Note: the PDK is modified. The flow below ran on ASAP7 with modified .lib files, in which the cells' delays, pin capacitances and power were randomly rescaled. The results are therefore not those of the original ASAP7. The other PDK files (.lef, .gds, wire RC) are unchanged.

[src/rtl/drum_voice_mixer.sv]
// drum_voice_mixer
//   Audio output stage: four trigger-started voices replay samples from an
//   external, time-multiplexed sample memory. Once per 256-clock PWM period
//   the active voices are mixed with saturation; the mix becomes the 8-bit
//   PWM duty from the following period onward.
//
// Ports
//   clk, rst_n   system clock, asynchronous active-low reset
//   trig[3:0]    voice trigger levels; a rising edge starts/restarts a voice
//   rd_en        sample memory read strobe
//   rd_addr      {voice[1:0], index}; rd_data returns one clock later
//   rd_data      unsigned PCM sample, 0x80 = silence
//   active[3:0]  voice currently playing
//   sample_tick  one-clock pulse while pwm counter is 0
//   duty         current PWM duty
//   pwm_out      registered PWM output
//   mute[3:0]    present only with MIXER_MUTE_EN defined: a muted voice keeps
//                advancing but issues no read and contributes silence
module drum_voice_mixer #(
    parameter int unsigned SAMPLE_LEN = 4000,
    parameter int unsigned IDX_W      = 12
) (
    input  logic             clk,
    input  logic             rst_n,
    input  logic [3:0]       trig,
    output logic             rd_en,
    output logic [IDX_W+1:0] rd_addr,
    input  logic [7:0]       rd_data,
    output logic [3:0]       active,
    output logic             sample_tick,
    output logic [7:0]       duty,
    output logic             pwm_out
`ifdef MIXER_MUTE_EN
    ,
    input  logic [3:0]       mute
`endif
);

    typedef enum logic [2:0] {
        S_IDLE, S_RD0, S_RD1, S_RD2, S_RD3, S_LAST, S_SAT
    } state_t;

    state_t                  state_q, state_d;
    logic [7:0]              pwm_cnt_q;
    logic [7:0]              duty_q;
    logic [7:0]              duty_nxt_q, duty_nxt_d;
    logic                    pwm_q;
    logic                    tick_q;
    logic [3:0]              trig_q;
    logic [3:0]              pend_q, pend_d;
    logic [3:0]              active_q, active_d;
    logic [3:0]              clr;
    logic [3:0][IDX_W-1:0]   idx_q, idx_d;
    logic signed [9:0]       acc_q, acc_d;
    logic signed [9:0]       smp_s;
    logic                    rd_vld_q, rd_vld_d;
    logic [1:0]              rd_v;
    logic                    rd_slot;
    logic [3:0]              mute_eff;

`ifdef MIXER_MUTE_EN
    assign mute_eff = mute;
`else
    assign mute_eff = '0;
`endif

    // Sample re-centred around zero: 0x80 -> 0.
    assign smp_s = $signed({2'b00, rd_data}) - 10'sd128;

    always_comb begin
        rd_slot = 1'b1;
        rd_v    = 2'd0;
        case (state_q)
            S_RD0:   rd_v = 2'd0;
            S_RD1:   rd_v = 2'd1;
            S_RD2:   rd_v = 2'd2;
            S_RD3:   rd_v = 2'd3;
            default: rd_slot = 1'b0;
        endcase
    end

    always_comb begin
        state_d    = state_q;
        acc_d      = acc_q;
        duty_nxt_d = duty_nxt_q;
        active_d   = active_q;
        idx_d      = idx_q;
        clr        = '0;
        rd_en      = 1'b0;
        rd_addr    = '0;
        rd_vld_d   = 1'b0;

        // Data for a read issued last cycle arrives now.
        if (rd_vld_q) begin
            acc_d = acc_q + smp_s;
        end

        if (rd_slot && active_q[rd_v] && !mute_eff[rd_v]) begin
            rd_en    = 1'b1;
            rd_addr  = {rd_v, idx_q[rd_v]};
            rd_vld_d = 1'b1;
        end

        case (state_q)
            S_IDLE: begin
                if (tick_q) begin
                    state_d = S_RD0;
                    acc_d   = '0;
                end
            end
            S_RD0:  state_d = S_RD1;
            S_RD1:  state_d = S_RD2;
            S_RD2:  state_d = S_RD3;
            S_RD3:  state_d = S_LAST;
            S_LAST: state_d = S_SAT;
            S_SAT: begin
                // Clamp to [-128,127] then offset by 128: the offset is just
                // an inversion of bit 7 of the in-range value.
                if (acc_q > 10'sd127) begin
                    duty_nxt_d = 8'hFF;
                end else if (acc_q < -10'sd128) begin
                    duty_nxt_d = 8'h00;
                end else begin
                    duty_nxt_d = {~acc_q[7], acc_q[6:0]};
                end
                for (int unsigned v = 0; v < 4; v++) begin
                    if (pend_q[v]) begin
                        active_d[v] = 1'b1;
                        idx_d[v]    = '0;
                        clr[v]      = 1'b1;
                    end else if (active_q[v] && idx_q[v] == IDX_W'(SAMPLE_LEN - 1)) begin
                        active_d[v] = 1'b0;
                        idx_d[v]    = '0;
                    end else if (active_q[v]) begin
                        idx_d[v] = idx_q[v] + IDX_W'(1);
                    end
                end
                state_d = S_IDLE;
            end
            default: state_d = S_IDLE;
        endcase

        // A rise in the same cycle as the clear keeps the voice pending.
        pend_d = (pend_q & ~clr) | (trig & ~trig_q);
    end

    always_ff @(posedge clk or negedge rst_n) begin
        if (!rst_n) begin
            state_q    <= S_IDLE;
            pwm_cnt_q  <= '0;
            duty_q     <= 8'h80;
            duty_nxt_q <= 8'h80;
            pwm_q      <= 1'b0;
            tick_q     <= 1'b0;
            trig_q     <= '0;
            pend_q     <= '0;
            active_q   <= '0;
            idx_q      <= '0;
            acc_q      <= '0;
            rd_vld_q   <= 1'b0;
        end else begin
            state_q    <= state_d;
            pwm_cnt_q  <= pwm_cnt_q + 8'd1;
            // Registered so the tick lines up with pwm_cnt==0 yet is 0 in reset.
            tick_q     <= (pwm_cnt_q == 8'hFF);
            if (pwm_cnt_q == 8'hFF) begin
                duty_q <= duty_nxt_q;
            end
            duty_nxt_q <= duty_nxt_d;
            pwm_q      <= (pwm_cnt_q < duty_q);
            trig_q     <= trig;
            pend_q     <= pend_d;
            active_q   <= active_d;
            idx_q      <= idx_d;
            acc_q      <= acc_d;
            rd_vld_q   <= rd_vld_d;
        end
    end

    assign active      = active_q;
    assign sample_tick = tick_q;
    assign duty        = duty_q;
    assign pwm_out     = pwm_q;

endmodule

[config.mk]
export PLATFORM = asap7
export DESIGN_NAME = drum_voice_mixer
export DESIGN_NICKNAME = d
export VERILOG_FILES = /design/src/rtl/drum_voice_mixer.sv
export SDC_FILE = /design/constraint.sdc
export NUM_CORES = 1
export LEC_CHECK = 0
export BUFFER_PORTS_ARGS = -buffer_cell BUFx2_ASAP7_75t_R
export CAP_MARGIN = 10
export CORE_MARGIN = 2
export CORE_UTILIZATION = 42
export CORNER = TC
export CTS_BUF_LIST = BUFx8_ASAP7_75t_R
export CTS_CLUSTER_SIZE = 28
export DETAILED_ROUTE_END_ITERATION = 6
export GPL_ROUTABILITY_DRIVEN = 0
export MAX_ROUTING_LAYER = M5
export PLACE_DENSITY_LB_ADDON = 0.3
export SYNTH_ARGS = -nofsm -noshare
export SYNTH_HDL_FRONTEND = slang
export SYNTH_SLANG_ARGS = --single-unit
export TC_NLDM_LIB_FILES = /design/modified/asap7sc7p5t_AO_RVT_TT_nldm_211120.lib /design/modified/asap7sc7p5t_INVBUF_RVT_TT_nldm_220122.lib /design/modified/asap7sc7p5t_OA_RVT_TT_nldm_211120.lib /design/modified/asap7sc7p5t_SIMPLE_RVT_TT_nldm_211120.lib /design/modified/asap7sc7p5t_SEQ_RVT_TT_nldm_220123.lib
[constraint.sdc]
# times in ps, capacitances in fF
create_clock -name clk -period 802 [get_ports clk]
set_input_delay 160.4 -clock clk [delete_from_list [all_inputs] [get_ports clk]]
set_output_delay 160.4 -clock clk [all_outputs]
set_load 5 [all_outputs]
[asap7_excerpts/config.mk]
# From asap7/config.mk (excerpt)
# The design's config.mk overrides what is set with ?=.
export DONT_USE_CELLS          = *x1p*_ASAP7* *xp*_ASAP7*
export DONT_USE_CELLS          += SDF* ICG*
export MIN_ROUTING_LAYER       ?= M2
export MIN_CLK_ROUTING_LAYER   ?= M4
export MAX_ROUTING_LAYER       ?= M7
[asap7_excerpts/tech.lef]
# From asap7/lef/asap7_tech_1x_201209.lef (excerpt)
LAYER M1
  TYPE ROUTING ;
  DIRECTION VERTICAL ;
  PITCH 0.036 ;
  WIDTH 0.018 ;
END M1
LAYER M2
  TYPE ROUTING ;
  DIRECTION HORIZONTAL ;
  WIDTH 0.018 ;
  PITCH 0.045 0.036 ;
END M2
LAYER M3
  TYPE ROUTING ;
  DIRECTION VERTICAL ;
  PITCH 0.036 ;
  WIDTH 0.018 ;
END M3
LAYER M4
  TYPE ROUTING ;
  DIRECTION HORIZONTAL ;
  PITCH 0.048 ;
  WIDTH 0.024 ;
END M4
LAYER M5
  TYPE ROUTING ;
  DIRECTION VERTICAL ;
  PITCH 0.048 ;
  WIDTH 0.024 ;
END M5
LAYER M6
  TYPE ROUTING ;
  DIRECTION HORIZONTAL ;
  PITCH 0.064 ;
  WIDTH 0.032 ;
END M6
LAYER M7
  TYPE ROUTING ;
  DIRECTION VERTICAL ;
  PITCH 0.064 ;
  WIDTH 0.032 ;
  TYPE ROUTING ;
  DIRECTION VERTICAL ;
END M7
# From asap7/lef/asap7sc7p5t_28_R_1x_220121a.lef (excerpt)
SITE asap7sc7p5t
  CLASS CORE ;
  SIZE 0.054 BY 0.270 ;
END asap7sc7p5t
[asap7_excerpts/setRC.tcl]
# From asap7/setRC.tcl (excerpt)
# Resistance in kohm and capacitance in fF, per um of wire. Final timing uses extracted values instead.
set_layer_rc -layer M2 -resistance 4.62311E-02 -capacitance 1.84542E-01
set_layer_rc -layer M3 -resistance 3.63251E-02 -capacitance 1.53955E-01
set_layer_rc -layer M4 -resistance 2.03083E-02 -capacitance 1.89434E-01
set_layer_rc -layer M5 -resistance 1.93005E-02 -capacitance 1.71593E-01
set_layer_rc -layer M6 -resistance 1.18619E-02 -capacitance 1.76146E-01
set_layer_rc -layer M7 -resistance 1.25311E-02 -capacitance 1.47030E-01
set_wire_rc -signal -resistance 3.23151E-02 -capacitance 1.73323E-01
set_wire_rc -clock -resistance 5.13971E-02 -capacitance 1.44549E-01
[asap7_excerpts/modified/cells.lib]
/* Modified .lib (not the original ASAP7 values) */
/* Excerpt of the modified library that the flow read. Cells: for some kinds of gate, the type with
   the most total area after synthesis of run 1. Some cells of the worst setup path after layout of
   run 1 are included. Delay tables are given for some arcs of that path, cut to the rows and
   columns near its slews and loads. Of an arc's conditions, only those that set its delay on the
   path are kept. The other tables are samples, cut to their first index points. Units and nominal
   conditions, the same in each file, are given once. Everything else is left out. */
/* /design/modified/asap7sc7p5t_AO_RVT_TT_nldm_211120.lib (modified) */
library (asap7sc7p5t_AO_RVT_TT_nldm_211120) {
  delay_model : table_lookup;
  capacitive_load_unit (1,ff);
  leakage_power_unit : "1pW";
  time_unit : "1ps";
  voltage_unit : "1V";
  nom_voltage : 0.7;
  lu_table_template (delay_template_7x7_x1) {
    variable_1 : input_net_transition;
    variable_2 : total_output_net_capacitance;
  }
  power_lut_template (power_template_7x7_x1) {
    variable_1 : input_transition_time;
    variable_2 : total_output_net_capacitance;
  }
  cell (AO21x1_ASAP7_75t_R) {
    area : 0.08748;
    leakage_power () {
      value : 69.1598;
    }
    pin (Y) {
      direction : output;
      function : "(A1 * A2) + (B)";
      max_capacitance : 46.08;
      internal_power () {
        related_pin : "B";
        when : "(!A1 * !A2)";
        rise_power (power_template_7x7_x1) {
          index_1 ("5, 10");
          index_2 ("0.72, 1.44");
          values ( \
            "0.139479, 0.145074", \
            "0.133739, 0.139017" \
          );
        }
      }
    }
    pin (A1) {
      direction : input;
      capacitance : 0.494862;
    }
    pin (A2) {
      direction : input;
      capacitance : 0.507318;
    }
    pin (B) {
      direction : input;
      capacitance : 0.507956;
    }
  }
  cell (AOI21x1_ASAP7_75t_R) {
    area : 0.11664;
    pin (Y) {
      direction : output;
      function : "(!A1 * !B) + (!A2 * !B)";
      max_capacitance : 23.04;
      timing () {
        related_pin : "B";
        timing_sense : negative_unate;
        timing_type : combinational;
        when : "(A1 * !A2)";
        cell_rise (delay_template_7x7_x1) {
          index_1 ("40, 80, 160");
          index_2 ("11.52, 23.04");
          values ( \
            "78.4105, 133.1", \
            "95.3593, 149.317", \
            "125.824, 183.334" \
          );
        }
      }
    }
    pin (A1) {
      direction : input;
      capacitance : 0.990143;
    }
    pin (A2) {
      direction : input;
      capacitance : 0.857327;
    }
    pin (B) {
      direction : input;
      capacitance : 1.00959;
    }
  }
}
/* /design/modified/asap7sc7p5t_INVBUF_RVT_TT_nldm_220122.lib (modified) */
library (asap7sc7p5t_INVBUF_RVT_TT_nldm_211120) {
  lu_table_template (delay_template_7x7_x1) {
    variable_1 : input_net_transition;
    variable_2 : total_output_net_capacitance;
  }
  cell (BUFx2_ASAP7_75t_R) {
    area : 0.0729;
    leakage_power () {
      value : 62.756;
    }
    pin (Y) {
      direction : output;
      function : "A";
      max_capacitance : 92.16;
      timing () {
        related_pin : "A";
        timing_sense : positive_unate;
        timing_type : combinational;
        cell_fall (delay_template_7x7_x1) {
          index_1 ("10, 20, 40");
          index_2 ("2.88, 5.76, 11.52");
          values ( \
            "25.0827, 30.7671, 41.2201", \
            "28.9646, 34.5767, 45.1399", \
            "36.0953, 41.8022, 52.2973" \
          );
        }
      }
    }
    pin (A) {
      direction : input;
      capacitance : 0.528936;
    }
  }
  cell (INVx1_ASAP7_75t_R) {
    area : 0.04374;
    leakage_power () {
      value : 22.5099;
    }
    pin (Y) {
      direction : output;
      function : "!A";
      max_capacitance : 46.08;
      timing () {
        related_pin : "A";
        timing_sense : negative_unate;
        timing_type : combinational;
        cell_fall (delay_template_7x7_x1) {
          index_1 ("80, 160, 320");
          index_2 ("0.72, 1.44, 2.88");
          values ( \
            "23.0855, 31.5448, 44.1515", \
            "29.9496, 41.5477, 59.0061", \
            "38.0478, 53.8635, 77.9182" \
          );
        }
      }
    }
    pin (A) {
      direction : input;
      capacitance : 0.539337;
    }
  }
}
/* /design/modified/asap7sc7p5t_OA_RVT_TT_nldm_211120.lib (modified) */
library (asap7sc7p5t_OA_RVT_TT_nldm_211120) {
  lu_table_template (delay_template_7x7_x1) {
    variable_1 : input_net_transition;
    variable_2 : total_output_net_capacitance;
  }
  cell (OA211x2_ASAP7_75t_R) {
    area : 0.11664;
    pin (Y) {
      direction : output;
      function : "(A1 * B * C) + (A2 * B * C)";
      max_capacitance : 92.16;
      timing () {
        related_pin : "B";
        timing_sense : positive_unate;
        timing_type : combinational;
        when : "(A1 * A2 * C)";
        cell_fall (delay_template_7x7_x1) {
          index_1 ("40, 80");
          index_2 ("1.44, 2.88");
          values ( \
            "54.887, 59.4525", \
            "70.9062, 75.5984" \
          );
        }
      }
    }
    pin (A1) {
      direction : input;
      capacitance : 0.502735;
    }
    pin (A2) {
      direction : input;
      capacitance : 0.532415;
    }
    pin (B) {
      direction : input;
      capacitance : 0.405626;
    }
    pin (C) {
      direction : input;
      capacitance : 0.416588;
    }
  }
  cell (OA21x2_ASAP7_75t_R) {
    area : 0.10206;
    leakage_power () {
      value : 128.032;
    }
    pin (Y) {
      direction : output;
      function : "(A1 * B) + (A2 * B)";
      max_capacitance : 92.16;
    }
    pin (A1) {
      direction : input;
      capacitance : 0.571325;
    }
    pin (A2) {
      direction : input;
      capacitance : 0.602438;
    }
    pin (B) {
      direction : input;
      capacitance : 0.589834;
    }
  }
}
/* /design/modified/asap7sc7p5t_SIMPLE_RVT_TT_nldm_211120.lib (modified) */
library (asap7sc7p5t_SIMPLE_RVT_TT_nldm_211120) {
  lu_table_template (delay_template_7x7_x1) {
    variable_1 : input_net_transition;
    variable_2 : total_output_net_capacitance;
  }
  power_lut_template (power_template_7x7_x1) {
    variable_1 : input_transition_time;
    variable_2 : total_output_net_capacitance;
  }
  cell (AND2x2_ASAP7_75t_R) {
    area : 0.08748;
    leakage_power () {
      value : 115.335;
    }
    pin (Y) {
      direction : output;
      function : "(A * B)";
      max_capacitance : 92.16;
      timing () {
        related_pin : "A";
        timing_sense : positive_unate;
        timing_type : combinational;
        cell_rise (delay_template_7x7_x1) {
          index_1 ("5, 10, 20");
          index_2 ("1.44, 2.88");
          values ( \
            "20.014, 23.7046", \
            "21.2616, 24.941", \
            "23.6393, 27.3124" \
          );
        }
      }
    }
    pin (A) {
      direction : input;
      capacitance : 0.492993;
    }
    pin (B) {
      direction : input;
      capacitance : 0.536848;
    }
  }
  cell (MAJx2_ASAP7_75t_R) {
    area : 0.13122;
    leakage_power () {
      value : 78.6564;
    }
    pin (Y) {
      direction : output;
      function : "(A * B) + (A * C) + (B * C)";
      max_capacitance : 92.16;
      timing () {
        related_pin : "A";
        timing_sense : positive_unate;
        timing_type : combinational;
        cell_rise (delay_template_7x7_x1) {
          index_1 ("5, 10, 20");
          index_2 ("1.44, 2.88");
          values ( \
            "30.093, 35.4329", \
            "32.1414, 37.4707", \
            "36.6333, 41.9418" \
          );
        }
      }
    }
    pin (A) {
      direction : input;
      capacitance : 0.591642;
    }
    pin (B) {
      direction : input;
      capacitance : 1.11643;
    }
    pin (C) {
      direction : input;
      capacitance : 0.94942;
    }
  }
  cell (NAND2x1_ASAP7_75t_R) {
    area : 0.08748;
    leakage_power () {
      value : 61.1278;
    }
    pin (Y) {
      direction : output;
      function : "(!A) + (!B)";
      max_capacitance : 46.08;
      timing () {
        related_pin : "A";
        timing_sense : negative_unate;
        timing_type : combinational;
        cell_rise (delay_template_7x7_x1) {
          index_1 ("5, 10, 20");
          index_2 ("0.72, 1.44");
          values ( \
            "14.0091, 18.0108", \
            "16.3249, 20.4579", \
            "21.2634, 25.3186" \
          );
        }
      }
    }
    pin (A) {
      direction : input;
      capacitance : 0.960478;
    }
    pin (B) {
      direction : input;
      capacitance : 0.960621;
    }
  }
  cell (NOR2x1_ASAP7_75t_R) {
    area : 0.08748;
    leakage_power () {
      value : 42.6727;
    }
    pin (Y) {
      direction : output;
      function : "(!A * !B)";
      max_capacitance : 46.08;
      timing () {
        related_pin : "A";
        timing_sense : negative_unate;
        timing_type : combinational;
        cell_rise (delay_template_7x7_x1) {
          index_1 ("5, 10, 20");
          index_2 ("0.72, 1.44, 2.88");
          values ( \
            "12.9146, 16.8187, 24.5098", \
            "15.0069, 18.9418, 26.6729", \
            "18.3289, 22.7074, 30.4799" \
          );
        }
      }
    }
    pin (A) {
      direction : input;
      capacitance : 0.911238;
    }
    pin (B) {
      direction : input;
      capacitance : 0.925634;
    }
  }
  cell (OR3x1_ASAP7_75t_R) {
    area : 0.08748;
    leakage_power () {
      value : 46.4297;
    }
    pin (Y) {
      direction : output;
      function : "(A) + (B) + (C)";
      max_capacitance : 46.08;
      internal_power () {
        related_pin : "C";
        rise_power (power_template_7x7_x1) {
          index_1 ("5, 10");
          index_2 ("0.72, 1.44");
          values ( \
            "0.136204, 0.141902", \
            "0.131182, 0.136775" \
          );
        }
      }
    }
    pin (A) {
      direction : input;
      capacitance : 0.585594;
    }
    pin (B) {
      direction : input;
      capacitance : 0.547531;
    }
    pin (C) {
      direction : input;
      capacitance : 0.547815;
    }
  }
  cell (OR3x2_ASAP7_75t_R) {
    area : 0.10206;
    pin (Y) {
      direction : output;
      function : "(A) + (B) + (C)";
      max_capacitance : 92.16;
      timing () {
        related_pin : "B";
        timing_sense : positive_unate;
        timing_type : combinational;
        cell_rise (delay_template_7x7_x1) {
          index_1 ("20, 40, 80");
          index_2 ("2.88, 5.76, 11.52, 23.04");
          values ( \
            "44.2005, 55.135, 76.2986, 118.196", \
            "53.744, 64.8395, 85.9626, 127.877", \
            "66.4844, 77.5516, 98.8694, 140.875" \
          );
        }
      }
    }
    pin (A) {
      direction : input;
      capacitance : 0.585545;
    }
    pin (B) {
      direction : input;
      capacitance : 0.545601;
    }
    pin (C) {
      direction : input;
      capacitance : 0.574665;
    }
  }
  cell (TIEHIx1_ASAP7_75t_R) {
    area : 0.04374;
    leakage_power () {
      value : 0.31566;
    }
    pin (H) {
      direction : output;
      function : "1";
    }
  }
  cell (XOR2x2_ASAP7_75t_R) {
    area : 0.16038;
    leakage_power () {
      value : 136.398;
    }
    pin (Y) {
      direction : output;
      function : "(A * !B) + (!A * B)";
      max_capacitance : 92.16;
      timing () {
        related_pin : "A";
        timing_sense : positive_unate;
        timing_type : combinational;
        when : "!B";
        cell_rise (delay_template_7x7_x1) {
          index_1 ("5, 10");
          index_2 ("1.44, 2.88, 5.76");
          values ( \
            "25.3091, 29.6014, 36.9577", \
            "26.6344, 30.9238, 38.28" \
          );
        }
      }
    }
    pin (A) {
      direction : input;
      capacitance : 0.920837;
    }
    pin (B) {
      direction : input;
      capacitance : 0.972031;
    }
  }
}
/* /design/modified/asap7sc7p5t_SEQ_RVT_TT_nldm_220123.lib (modified) */
library (asap7sc7p5t_SEQ_RVT_TT_nldm_220123) {
  lu_table_template (delay_template_7x7) {
    variable_1 : input_net_transition;
    variable_2 : total_output_net_capacitance;
  }
  power_lut_template (passive_power_template_7x1) {
    variable_1 : input_transition_time;
  }
  cell (DFFASRHQNx1_ASAP7_75t_R) {
    area : 0.37908;
    leakage_power () {
      value : 106.765;
    }
    pin (QN) {
      direction : output;
      function : "IQN";
      max_capacitance : 46.08;
      timing () {
        related_pin : "CLK";
        timing_sense : non_unate;
        timing_type : rising_edge;
        cell_fall (delay_template_7x7) {
          index_1 ("10, 20");
          index_2 ("2.88, 5.76, 11.52, 23.04");
          values ( \
            "97.213, 116.148, 146.632, 201.301", \
            "101.952, 120.89, 151.376, 206.048" \
          );
        }
      }
    }
    pin (CLK) {
      direction : input;
      capacitance : 0.416609;
      internal_power () {
        when : "(!D * !RESETN * !SETN * !QN)";
        rise_power (passive_power_template_7x1) {
          index_1 ("5, 10, 20");
          values ( \
            "0.259004, 0.256185, 0.251451" \
          );
        }
      }
    }
    pin (D) {
      direction : input;
      capacitance : 0.505511;
    }
    pin (RESETN) {
      direction : input;
      capacitance : 0.665811;
    }
    pin (SETN) {
      direction : input;
      capacitance : 0.971505;
    }
    ff (IQN,IQNN) {
      clear : "!SETN";
      clocked_on : "CLK";
      next_state : "!D";
      preset : "!RESETN";
    }
  }
}
(results with the modified .lib)
# ---- After elaboration in Yosys (flattened, before gate mapping)
# Index checks and enable logic that the tools add are counted.
dict set report op_classes {
  addsub 7
  mul 0
  n_div 0
  order_cmp 4
  n_eq_ne 12
  shift 0
  muxes 42
  bitwise 6
  reduce_logical 25
}
# op count
set ops {}
lappend ops {{$mux 12} 13}
lappend ops {{$add 12x1->12 const B} 4}
lappend ops {{$eq 12x12->1 const B} 4}
lappend ops {{$mux 10} 3}
lappend ops {{$bmux 12 s2} 1}
lappend ops {{$pmux 3 s6} 1}
lappend ops {{$mux 1} 16}
lappend ops {{$mux 8} 2}
lappend ops {{$reduce_and 2->1} 8}
lappend ops {{$mux 14} 1}
lappend ops {{$reduce_bool 3->1} 4}
lappend ops {{$add 10x9->10} 1}
lappend ops {{$gt 10x8->1 const B} 1}
lappend ops {{$lt 10x8->1 const B} 1}
lappend ops {{$eq 3x3->1 const B} 3}
lappend ops {{$sub 8x8->9 const B} 1}
lappend ops {{$add 8x1->8 const B} 1}
lappend ops {{$and 4x4->4} 2}
lappend ops {{$eq 8x8->1 const B} 1}
lappend ops {{$lt 8x8->1} 1}
lappend ops {{$not 4->4} 2}
lappend ops {{$reduce_bool 2->1} 4}
lappend ops {{$eq 3x2->1 const B} 2}
lappend ops {{$logic_and 1x1->1} 6}
lappend ops {{other kinds (12)} 13}
dict set report word_totals {
  regBits 100
  latch_bits 0
  mem_bits_rw 0
  rom_bits 0
  input_bits 14
  word_cells 114
  memories 0
}

# ---- Logic depth before layout (Yosys ltp)
# Gate-level depths: netlist of run 1.
dict set report depth {
  depth_word 7
  depth_mapped 9
  depth_no_buf 9
}

# ---- Least setup slack after synthesis of run 1
# Ideal clock, no wire load.
dict set report synth_timing {
  path_type {register to output}
  from {register state_q[1]}
  to {output port rd_addr[12]}
  arrival_ps 417.7
  required_ps 641.6
  slack_ps 223.9
  path_stages_with_launch 8
  n_path_buf 1
  cell_sequence {DFFASRHQNx1 BUFx2 INVx1 OR3x1 OAI22x1 AOI21x1 INVx1 OA211x2}
}
dict set report synth_via {
  elab_chain_cells 7
  word_cells_on_any_way 15
}
# element line_no
set synth_rtl {}
lappend synth_rtl {{start, declared} 43} ;# state_t state_q, state_d;
lappend synth_rtl {{start signal, assigned} 162} ;# state_q <= state_d;
lappend synth_rtl {{$eq 3x3->1 / $eq 3x2->1 (equally long branches)} 73} ;# case (state_q)
lappend synth_rtl {{$pmux 2 s3} 73}
lappend synth_rtl {{$bmux 1 s2} 98} ;# if (rd_slot && active_q[rd_v] && !mute_eff[rd_v]) begin
lappend synth_rtl {{$mux 1 (implied by the code)} 98}
lappend synth_rtl {{$logic_and 1x1->1 / $logic_not 1->1 (equally long branches)} 98}
lappend synth_rtl {{$logic_and 1x1->1} 98}
lappend synth_rtl {{$mux 14 *} 98}
lappend synth_rtl {{end, declared} 27} ;# output logic [IDX_W+1:0] rd_addr,
# Mark *: on every way between the ends. The rest lies on a longest branch, timed or not. The select of a mux whose other input is x is not followed.

# ---- Worst setup path in the final report of run 1
dict set report layout_timing {
  from {register state_q[2]}
  to {output port rd_addr[12]}
}
# The elaborated chain is that of the path after synthesis.

# ---- The excerpt's cells in the synthesized netlist of run 1
# cell_type count area_um2
set synth_cells_by_type {}
lappend synth_cells_by_type {DFFASRHQNx1 100 37.908}
lappend synth_cells_by_type {AO21x1 48 4.199}
lappend synth_cells_by_type {OR3x1 46 4.024}
lappend synth_cells_by_type {OA21x2 32 3.266}
lappend synth_cells_by_type {AND2x2 37 3.237}
lappend synth_cells_by_type {NAND2x1 32 2.799}
lappend synth_cells_by_type {INVx1 62 2.712}
lappend synth_cells_by_type {XOR2x2 15 2.406}
lappend synth_cells_by_type {BUFx2 30 2.187}
lappend synth_cells_by_type {NOR2x1 23 2.012}
lappend synth_cells_by_type {AOI21x1 14 1.633}
lappend synth_cells_by_type {OA211x2 10 1.166}
lappend synth_cells_by_type {MAJx2 3 0.394}
lappend synth_cells_by_type {TIEHIx1 1 0.044}
lappend synth_cells_by_type {{other types (24)} 159 19.435}
lappend synth_cells_by_type {{all cells} 612 87.422}

# ---- Worst setup path after layout of run 1, arc by arc
# Extracted parasitics: loads include the wires, and delays are computed at the effective capacitance, not at the whole load.
dict set report layout_path_start {
  path_type {register to output}
  launch_clock_arrival_ps 60.3
}
# cell_type arc edges wire_delay_in_ps input_transition_ps fanout output_load_fF arc_delay_ps out_arrival_ps
set layout_arcs {}
lappend layout_arcs {DFFASRHQNx1 {CLK to QN} {rise to fall} 0.0 19.9 8 6.97 126.9 187.2}
lappend layout_arcs {INVx1 {A to Y} {fall to rise} 0.4 93.4 4 2.63 52.1 239.6}
lappend layout_arcs {OR3x2 {B to Y} {rise to rise} 0.1 61.2 13 9.04 83.2 322.9}
lappend layout_arcs {OAI22x1 {B1 to Y} {rise to fall} 0.6 84.1 2 2.06 31.4 354.9}
lappend layout_arcs {AOI21x1 {B to Y} {fall to rise} 0.2 41.0 13 13.83 88.8 444.0}
lappend layout_arcs {INVx1 {A to Y} {rise to fall} 0.4 166.4 3 1.99 48.7 493.1}
lappend layout_arcs {OA211x2 {B to Y} {fall to fall} 0.1 61.2 1 1.20 62.6 555.8}
lappend layout_arcs {BUFx2 {A to Y} {fall to fall} 0.2 19.1 1 5.24 32.8 588.8}
dict set report layout_path_end {
  arrival_ps 589.6
  required_ps 641.6
  slack_ps 52.0
}

(results with the modified .lib)
==> results of run 1 <==
-- cells by family after synthesis --
| logic type | after synthesis | synth area share [%] |
|---|---|---|
| AO/OA/AOI/OAI | 170 | 22.2 |
| AND/OR/NAND/NOR | 214 | 22.6 |
| other | 1 | 0.0500 |
| buffers and inverters | 96 | 6.14 |
| XOR/XNOR | 27 | 4.95 |
| adder cells (fa/ha/maj) | 4 | 0.684 |
| flip-flops | 100 | 43.4 |
-- registers in the layout, indices dropped and copies added (netlist names), 3 cells and up --
register,count
duty_nxt_q,8
active,4
duty,8
pwm_cnt_q,8
state_q,3
trig_q,4
acc_q,10
pend_q,4
idx_q,48
-- critical path, cell delays in order (launching register included) --
cell	delay, ps
DFFASRHQNx1_ASAP7_75t_R	127
INVx1_ASAP7_75t_R	52
OR3x2_ASAP7_75t_R	83
OAI22x1_ASAP7_75t_R	31
AOI21x1_ASAP7_75t_R	89
INVx1_ASAP7_75t_R	49
OA211x2_ASAP7_75t_R	63
BUFx2_ASAP7_75t_R	33
-- repair_timing --
action | CTS | global route
gates resized for setup | 0 | 2
endpoints found under the setup margin | 0 | 1
hold endpoints to repair | 0 | 0
-- cell usage after synthesis, drive strengths merged (2+ instances only) --
master       n  area share [%]
DFFASRHQN  100              43
INV         62             3.1
AO21        48             4.8
OR3         46             4.6
AND2        38             3.9
BUF         34             3.0
NAND2       32             3.2
OA21        32             3.7
OAI21       24             3.2
NOR2        23             2.3
OR4         20             2.3
AND3        19             1.9
OR2         17             1.8
XOR2        15             2.8
AOI21       14             1.9
OA222       12             2.4
XNOR2       12             2.2
AO22        11             1.7
OA211       10             1.3
OR5          8             1.1
AND4         7            0.82
AO32         7            0.93
MAJ          3            0.45
NAND3        3            0.55
OA22         3            0.50
AO221        2            0.33
AOI211       2            0.40
OAI22        2            0.33
-- through the flow --
stage	worst slack [ps]	hold WS, ps	area [µm²]
3_3_place_gp	111	84.4	95.5
5_1_grt	29.9	85.1	97.9
3_5_place_dp	88.5	85.3	95.5
6_report	52.0	84.1	97.9
2_1_floorplan	224	83.2	91.8
4_1_cts	16.8	84.2	97.9
-- how the worst max path moves through the flow --
stage | from | endpoint | slack, ps | cells past startpoint
2_1_floorplan | state_q[1] | rd_addr[12] | 224 | 7
3_3_place_gp | state_q[1] | rd_addr[12] | 111 | 7
3_5_place_dp | state_q[2] | rd_addr[12] | 89 | 7
4_1_cts | state_q[2] | rd_addr[12] | 17 | 7
5_1_grt | state_q[2] | rd_addr[12] | 30 | 7
6_report | state_q[2] | rd_addr[12] | 52 | 7
-- power breakdown --
part | switching, mW | total [mW] | internal (mW)
Combinational | 0.00914 | 0.0130 | 0.00380
Clock | 0.0492 | 0.0924 | 0.0432
Sequential | 0.000475 | 0.0834 | 0.0829
-- metal layers --
layer,global-route usage (%),up-vias,wire length [µm]
M1,-,2291,-
M2,14.5,3456,689
M3,11.9,320,843
M4,1.34,34,148
M5,1.86,0,41
M6,-,0,0
M7,-,-,0
-- layout make-up --
cell class                      instances  share of cell area, %
Clock buffer                           10                   1.79
Clock inverter                          6                  0.700
Inverter                               62                   2.77
Multi-Input combinational cell        415                   45.1
Sequential cell                       100                   38.7
Tap cell                              104                   3.10
Tie cell                              100                   4.47
Timing Repair Buffer                   45                   3.41
-- layout by cell type (no fill, tap or decap), types with 4 or more instances in the layout --
cell,n
AND2x2_ASAP7_75t_R,37
AND3x1_ASAP7_75t_R,19
AND4x1_ASAP7_75t_R,7
AO21x1_ASAP7_75t_R,48
AO22x1_ASAP7_75t_R,11
AO32x1_ASAP7_75t_R,7
AOI21x1_ASAP7_75t_R,14
BUFx2_ASAP7_75t_R,41
BUFx3_ASAP7_75t_R,4
BUFx8_ASAP7_75t_R,10
DFFASRHQNx1_ASAP7_75t_R,100
INVx1_ASAP7_75t_R,64
NAND2x1_ASAP7_75t_R,32
NOR2x1_ASAP7_75t_R,23
OA211x2_ASAP7_75t_R,10
OA21x2_ASAP7_75t_R,32
OA222x2_ASAP7_75t_R,12
OAI21x1_ASAP7_75t_R,24
OR2x2_ASAP7_75t_R,16
OR3x1_ASAP7_75t_R,44
OR4x1_ASAP7_75t_R,20
OR5x1_ASAP7_75t_R,8
TIEHIx1_ASAP7_75t_R,100
XNOR2x2_ASAP7_75t_R,12
XOR2x2_ASAP7_75t_R,15
==> flow_summary.yaml, run 1 <==
status:
  outcome: "finished clean"
setup_path:
  worst-r2r-cell-count: 6
  timing.reg2reg.setup_slack_ps: 149
  critical_path_peak_fanout: 13
  worst_r2r_endpoint: "idx_q[34]"
  worst_path_arrival_ps: 590
  critical_path_required_ps: 642
  worstSetupPathType: "flop to primary output"
  worst_setup_path_end_kind: "primary output"
  startpoint_type: "flop"
  reg2reg_from: "state_q[1]"
placed_design:
  place_hpwl_mm: 1.29
  dp.cells: 826
  placement.io_buffers: 42
timing:
  report.final.slew_viol_count: 0
  tightest_slew_ps: 188
  fmax_ghz: 1.33
  setup-violations-final: 0
  final_min_period_over_clock_period_pct: 93.5
  clock_skew_ps: 4.47
  grt_setup_unrepaired: "false"
  worst_slew_margin_rel_pct: 41.2
  fin_crit_ps: 750
  timing.setup.tns_ps: 0
  finalHoldViolCount: 0
worst_hold_path:
  whs_path_depth: 1
  min-delay-start: "trig_q[2]"
  worst_hold_path.endpoint: "pend_q[2]"
  timing.hold.worst.class: "flop to flop"
pwr:
  power.leakage_nw: 42.3
  p_total_mw: 0.189
  power.ir.vdd_worst_mv: 0.645
  power-per-cell-area_nw_per_um2: 1930
layout:
  ff_latch_area_um2: 37.9
  diodes: 0
  layoutNonFillerInstCount: 842
  final.fill_count: 1030
  area_delta_synth_final_pct: 12.0
  multi_input_area_um2: 44.1
  drive_above_1_share_pct: 27.9
  finalNetCount: 748
  post-route-util_pct: 48.6
yosys:
  syn_inst: 612
  yosysUniqueCellTypes: 38
  async_flop_share_pct: 100
  ys.warnings.count: 1
  synth.yosys.seq_area_share_pct: 43.4
  mappedNetlistArea_um2: 87.4
  ys.flop_type: "DFFASRHQNx1_ASAP7_75t_R"
  syn_avg_cell_area_um2: 0.143
  ys_seq_elements: 100
floorplan:
  core_box_area_um2: 202
  floorplan.initialDensity_pct: 43.3
  die_width_um: 18.4
  die-height_um: 18.4
  die_area_um2: 340
  pin_count: 43
  rows: 52
clocking:
  clock_latency_ps: 61
  cts_hold_buf: 0
  worst_setup_hold_path_clk_slew_ps: 20
  numCtsBuffers: 9
  clockRootBuffer: "BUFx8_ASAP7_75t_R"
  cts.path.max_buffers: 2
  post_cts_setup_inserts: 0
  h-tree-depth: 3
  tritoncts: "done"
  cts_sinks: 100
routing:
  via_per_inst: 7.25
  detailedRoute.firstIterationViolations: 173
  wire_per_inst_um: 2.05
  wl_mm: 1.72
  drc_errors: 0
  detailedRoute.firstPassIterationCount: 4
  route.vias.total: 6101
  drtAntennaViolNets: 0
flow_run:
  timing.max_cap.violations: 0
global_route:
  grt_max_degree: 55
  total_overflow_reported_by_the_global_router: 0
  grt_first_pass_wirelength_mm: 2.73
  grt_pass1_vias: 5474
  gr-usage-all-layers_pct: 7.90
(Power assumes the default switching activity.)
==> inputs of run 2 (changes only) <==
==> constraint.sdc (replaced) <==
# times in ps, capacitances in fF
create_clock -name clk -period 802 [get_ports clk]
set_input_delay 80.2 -clock clk [delete_from_list [all_inputs] [get_ports clk]]
set_output_delay 80.2 -clock clk [all_outputs]
set_load 5 [all_outputs]
(results with the modified .lib)
==> flow_summary.yaml, run 2 (synthesis results as in run 1) <==
clocking:
  clockRootBuffer: "BUFx8_ASAP7_75t_R"
  numCtsBuffers: 9
  worst_setup_hold_path_clk_slew_ps: 22
  cts_resized: 0
  post_cts_setup_inserts: 0
  cts.path.max_buffers: 2
  cts_hold_buf: 0
  tritoncts: "done"
  h-tree-depth: 3
  cts_sinks: 100
  clock_latency_ps: 61
routing:
  drc_errors: 0
  detailedRoute.firstPassIterationCount: 3
  routed-wl-m4_um: 150
  detailedRoute.firstIterationViolations: 85
  route.vias.total: 6161
  via_per_inst: 7.32
  wire_per_inst_um: 2.03
  wl_mm: 1.71
  m3RoutedLength_um: 829
  drtAntennaViolNets: 0
  wl_m2_um: 681
layout:
  most-common-layout-cells: "100 x DFFASRHQNx1_ASAP7_75t_R, 100 x TIEHIx1_ASAP7_75t_R, 62 x INVx1_ASAP7_75t_R, 48 x AO21x1_ASAP7_75t_R, 46 x OR3x1_ASAP7_75t_R"
  regs_by_ff_count: "idx_q: 48 flops, acc_q: 10 flops"
  final.fill_count: 1026
  finalNetCount: 748
  drive_above_1_share_pct: 27.9
  post-route-cell-area_um2: 97.9
  area_delta_synth_final_pct: 11.9
  regMostFlops: "idx_q"
  largest_register_ffs: 48
  diodes: 0
timing:
  tightest_slew_ps: 233
  grt_setup_unrepaired: "false"
  finalHoldViolCount: 0
  report.final.slew_viol_count: 0
  clock_skew_ps: 4.85
  worst_slew_margin_rel_pct: 27.2
  fin_crit_ps: 711
  timing.setup.tns_ps: 0
  final_min_period_over_clock_period_pct: 88.6
  fmax_ghz: 1.41
  setup-violations-final: 0
pwr:
  power.leakage_nw: 42.3
  power.ir.vdd_worst_mv: 0.658
  power-per-cell-area_nw_per_um2: 1910
floorplan:
  pin_count: 43
  die_width_um: 18.4
  die_area_um2: 340
  rows: 52
  core_box_area_um2: 202
  die-height_um: 18.4
  floorplan.initialDensity_pct: 43.3
worst_hold_path:
  whs_path_depth: 1
  timing.hold.worst.class: "primary input to flop"
placed_design:
  placed_cell_area_um2: 95.5
  placement.io_buffers: 42
  place_hpwl_mm: 1.30
global_route:
  grt_pass1_vias: 5537
  grt_first_pass_wirelength_mm: 2.71
  gr-usage-all-layers_pct: 7.78
  total_overflow_reported_by_the_global_router: 0
  grt_max_degree: 65
setup_path:
  worstSetupPathType: "flop to primary output"
  worst-r2r-cell-count: 6
  startpoint_type: "flop"
  critical_path_peak_fanout: 13
  worst_setup_path_end_kind: "primary output"
  critical_path_required_ps: 722
  worst_path_arrival_ps: 630
status:
  outcome: "finished clean"
flow_run:
  timing.max_cap.violations: 0
run 2: cell count changes in the layout (fill, tap and decap cells not counted), sizes merged:
| cell | delta |
|---|---|
| INV | +1 |
| BUF | -1 |
run 2: per-stage QoR:
stage               worst slack [ps]  total power, mW  hold WS [ps]  cells  util (%)
floorplan                        254           0.0941          42.6    711         -
global placement                 168           0.0986          84.2    826      47.3
CTS                             95.1            0.188          12.7    842      48.5
global route                    66.2            0.193          11.8    842      48.5
detailed placement               155           0.0988          84.2    826      47.3
finish                          91.4            0.187          14.7    842      48.5
run 2: worst max-delay path, cell delays in order (launching register included):
cell and delay (ps):
DFFASRHQNx1_ASAP7_75t_R 130, INVx1_ASAP7_75t_R 96, OR3x1_ASAP7_75t_R 124, OAI22x1_ASAP7_75t_R 42, AOI21x1_ASAP7_75t_R 25, BUFx3_ASAP7_75t_R 40, INVx1_ASAP7_75t_R 27, OA211x2_ASAP7_75t_R 49
BUFx2_ASAP7_75t_R 33
run 2: per-layer routing:
metal / share of wire, % / GRT usage [%] / vias to the layer above
M7: 0 / - / -
M6: 0 / - / 0
M5: 2.6 / 1.93 / 0
M4: 8.8 / 1.59 / 44
M3: 49 / 11.6 / 347
M2: 40 / 14.1 / 3479
M1: - / - / 2291
run 2: power breakdown:
group	leakage (nW)	switching, mW	internal (mW)
clock	1.30	0.0502	0.0402
combinational	35.5	0.00915	0.00380
sequential	5.48	0.000499	0.0829
run 2: final cells by class:
type | instances | area (µm²) | area share, %
Inverter | 62 | 2.71 | 2.77
Timing Repair Buffer | 45 | 3.34 | 3.41
Tap cell | 104 | 3.03 | 3.10
Tie cell | 100 | 4.37 | 4.47
Sequential cell | 100 | 37.9 | 38.7
Clock buffer | 9 | 1.57 | 1.61
Multi-Input combinational cell | 415 | 44.1 | 45.1
Clock inverter | 7 | 0.816 | 0.834
run 2: final timing paths:
path	slack, ps	from	to
worst max-delay path	91	state_q[0]	rd_addr[12]
min in group asynchronous	19	rst_n	acc_q[2]
worst min register to register	84	trig_q[2]	pend_q[2]
worst min-delay path	15	trig[1]	trig_q[1]
worst max register to register	142	state_q[0]	idx_q[34]
max in group asynchronous	627	rst_n	idx_q[8]
==> inputs of run 3 (changes only) <==
- CTS_BUF_LIST: BUFx8_ASAP7_75t_R -> BUFx16f_ASAP7_75t_R
(results with the modified .lib)
==> flow_summary.yaml, run 3 (synthesis results as in run 1) <==
layout:
  largest_register_ffs: 48
  multi_input_area_um2: 44.1
  regs_by_ff_count: "idx_q: 48 flops, acc_q: 10 flops"
  drive_above_1_share_pct: 27.9
  diodes: 0
  post-route-cell-area_um2: 99.2
  regMostFlops: "idx_q"
  finalNetCount: 748
  ff_latch_area_um2: 37.9
  final.fill_count: 1018
  area_delta_synth_final_pct: 13.4
  most-common-layout-cells: "100 x DFFASRHQNx1_ASAP7_75t_R, 100 x TIEHIx1_ASAP7_75t_R, 62 x INVx1_ASAP7_75t_R, 48 x AO21x1_ASAP7_75t_R, 46 x OR3x1_ASAP7_75t_R"
pwr:
  power.leakage_nw: 43.4
  power_frac_clock_pct: 58.1
  power-per-cell-area_nw_per_um2: 2330
  internal_power_mw: 0.164
  power.share.sequential_pct: 36.3
  power.switching_mw: 0.0672
  power.ir.vdd_worst_mv: 1.30
  power.share.switching_pct: 29.0
  share_comb_of_total_power_pct: 5.6
routing:
  drc_errors: 0
  drtAntennaViolNets: 0
  route.vias.total: 6144
  via_per_inst: 7.30
  m3RoutedLength_um: 821
  wl_mm: 1.71
  wl_m2_um: 686
  routed-wl-m4_um: 153
  top_layer: "M5"
  wire_per_inst_um: 2.03
  detailedRoute.firstPassIterationCount: 3
  detailedRoute.firstIterationViolations: 84
setup_path:
  reg2reg_from: "state_q[0]"
  cp_num_buf_inv: 4
  worst-r2r-cell-count: 6
  critical_path_required_ps: 722
  worst_path_arrival_ps: 617
  startpoint_type: "flop"
  timing.reg2reg.setup_slack_ps: 145
  timing.critical_path.slowest_stage_cell: "DFFASRHQNx1_ASAP7_75t_R"
  worst_r2r_endpoint: "idx_q[34]"
  path_cells: "INVx1 -> OR3x1 -> OAI22x1 -> AOI21x1 -> BUFx3 -> INVx1 -> OA211x2 -> BUFx2"
  cpPeakStageDelay_ps: 126
  cp_top_family: "buffers and inverters"
  critical_path_peak_fanout: 13
  worst_setup_path_end_kind: "primary output"
  crit_path_frequent_cell: "INVx1_ASAP7_75t_R"
  worstSetupPathType: "flop to primary output"
timing:
  fmax_ghz: 1.43
  timing.setup.tns_ps: 0
  report.final.slew_viol_count: 0
  clock_skew_ps: 4.17
  final_min_period_over_clock_period_pct: 87.0
  tightest_slew_ps: 229
  fin_hold_ws_ps: 25.7
  grt_setup_unrepaired: "false"
  finalHoldViolCount: 0
  setup-violations-final: 0
  fin_crit_ps: 698
  worst_slew_margin_rel_pct: 28.4
clocking:
  tritoncts: "done"
  numCtsBuffers: 9
  cts_resized: 0
  h-tree-depth: 3
  clockRootBuffer: "BUFx16f_ASAP7_75t_R"
  cts_hold_buf: 0
  post_cts_setup_inserts: 0
  cts.path.max_buffers: 2
  cts_sinks: 100
  clock_latency_ps: 53
  worst_setup_hold_path_clk_slew_ps: 14
global_route:
  grt_max_degree: 65
  grt_first_pass_wirelength_mm: 2.71
  grt_pass1_vias: 5515
  total_overflow_reported_by_the_global_router: 0
  gr-usage-all-layers_pct: 7.78
placed_design:
  place_hpwl_mm: 1.30
  placement.io_buffers: 42
  placed_cell_area_um2: 95.5
floorplan:
  core_box_area_um2: 202
  die_area_um2: 340
  pin_count: 43
  die-height_um: 18.4
  die_width_um: 18.4
  rows: 52
  floorplan.initialDensity_pct: 43.3
worst_hold_path:
  min-delay-start: "trig[2]"
  worst_hold_path.endpoint: "trig_q[2]"
  whs_path_depth: 1
  timing.hold.worst.class: "primary input to flop"
flow_run:
  timing.max_cap.violations: 0
status:
  outcome: "finished clean"
## run 3: worst max path at each step
stage | cells past startpoint | end | startpoint | slack [ps]
final | 8 | rd_addr[12] | state_q[0] | 104
after global routing | 8 | rd_addr[12] | state_q[0] | 79
after global placement | 6 | idx_q[34] | state_q[0] | 168
after floorplan | 6 | idx_q[11] | idx_q[1] | 254
after detailed placement | 6 | idx_q[34] | state_q[0] | 155
after CTS | 8 | rd_addr[12] | state_q[0] | 106
## run 3: cell type report
class                           instances  area share (%)
Multi-Input combinational cell        415            44.5
Sequential cell                       100            38.2
Tie cell                              100            4.41
Timing Repair Buffer                   45            3.37
Tap cell                              104            3.06
Clock buffer                            9            2.91
Inverter                               62            2.73
Clock inverter                          7           0.823
## run 3: power by group through the flow
stage	logic (mW)	clock network (mW)	registers, mW
after floorplan	0.00845	0	0.0857
after global placement	0.0127	0	0.0859
after detailed placement	0.0129	0	0.0860
after CTS	0.0129	0.136	0.0842
after global routing	0.0140	0.140	0.0840
final	0.0130	0.134	0.0841
## run 3: layer usage
metal | up-vias | GRT usage [%]
M3 | 328 | 11.6
M4 | 37 | 1.63
M2 | 3488 | 14.1
M7 | - | -
M6 | 0 | -
M1 | 2291 | -
M5 | 0 | 1.90
## run 3: worst register-to-register path, delay by kind of cell (launching register included)
| kind | cells | stage delay [ps] |
|---|---|---|
| xor gates and xnor gates | 1 | 49 |
| buffers and inverters | 1 | 89 |
| DFF | 1 | 126 |
| and+or+nand+nor | 4 | 370 |
## run 3: through the flow
step / std cells / utilization (%) / worst slack [ps] / power, mW
floorplan: 711 / - / 254 / 0.0941
global placement: 826 / 47.3 / 168 / 0.0986
detailed placement: 826 / 47.3 / 155 / 0.0988
CTS: 842 / 49.2 / 106 / 0.233
global route: 842 / 49.2 / 78.7 / 0.238
finish: 842 / 49.2 / 104 / 0.232
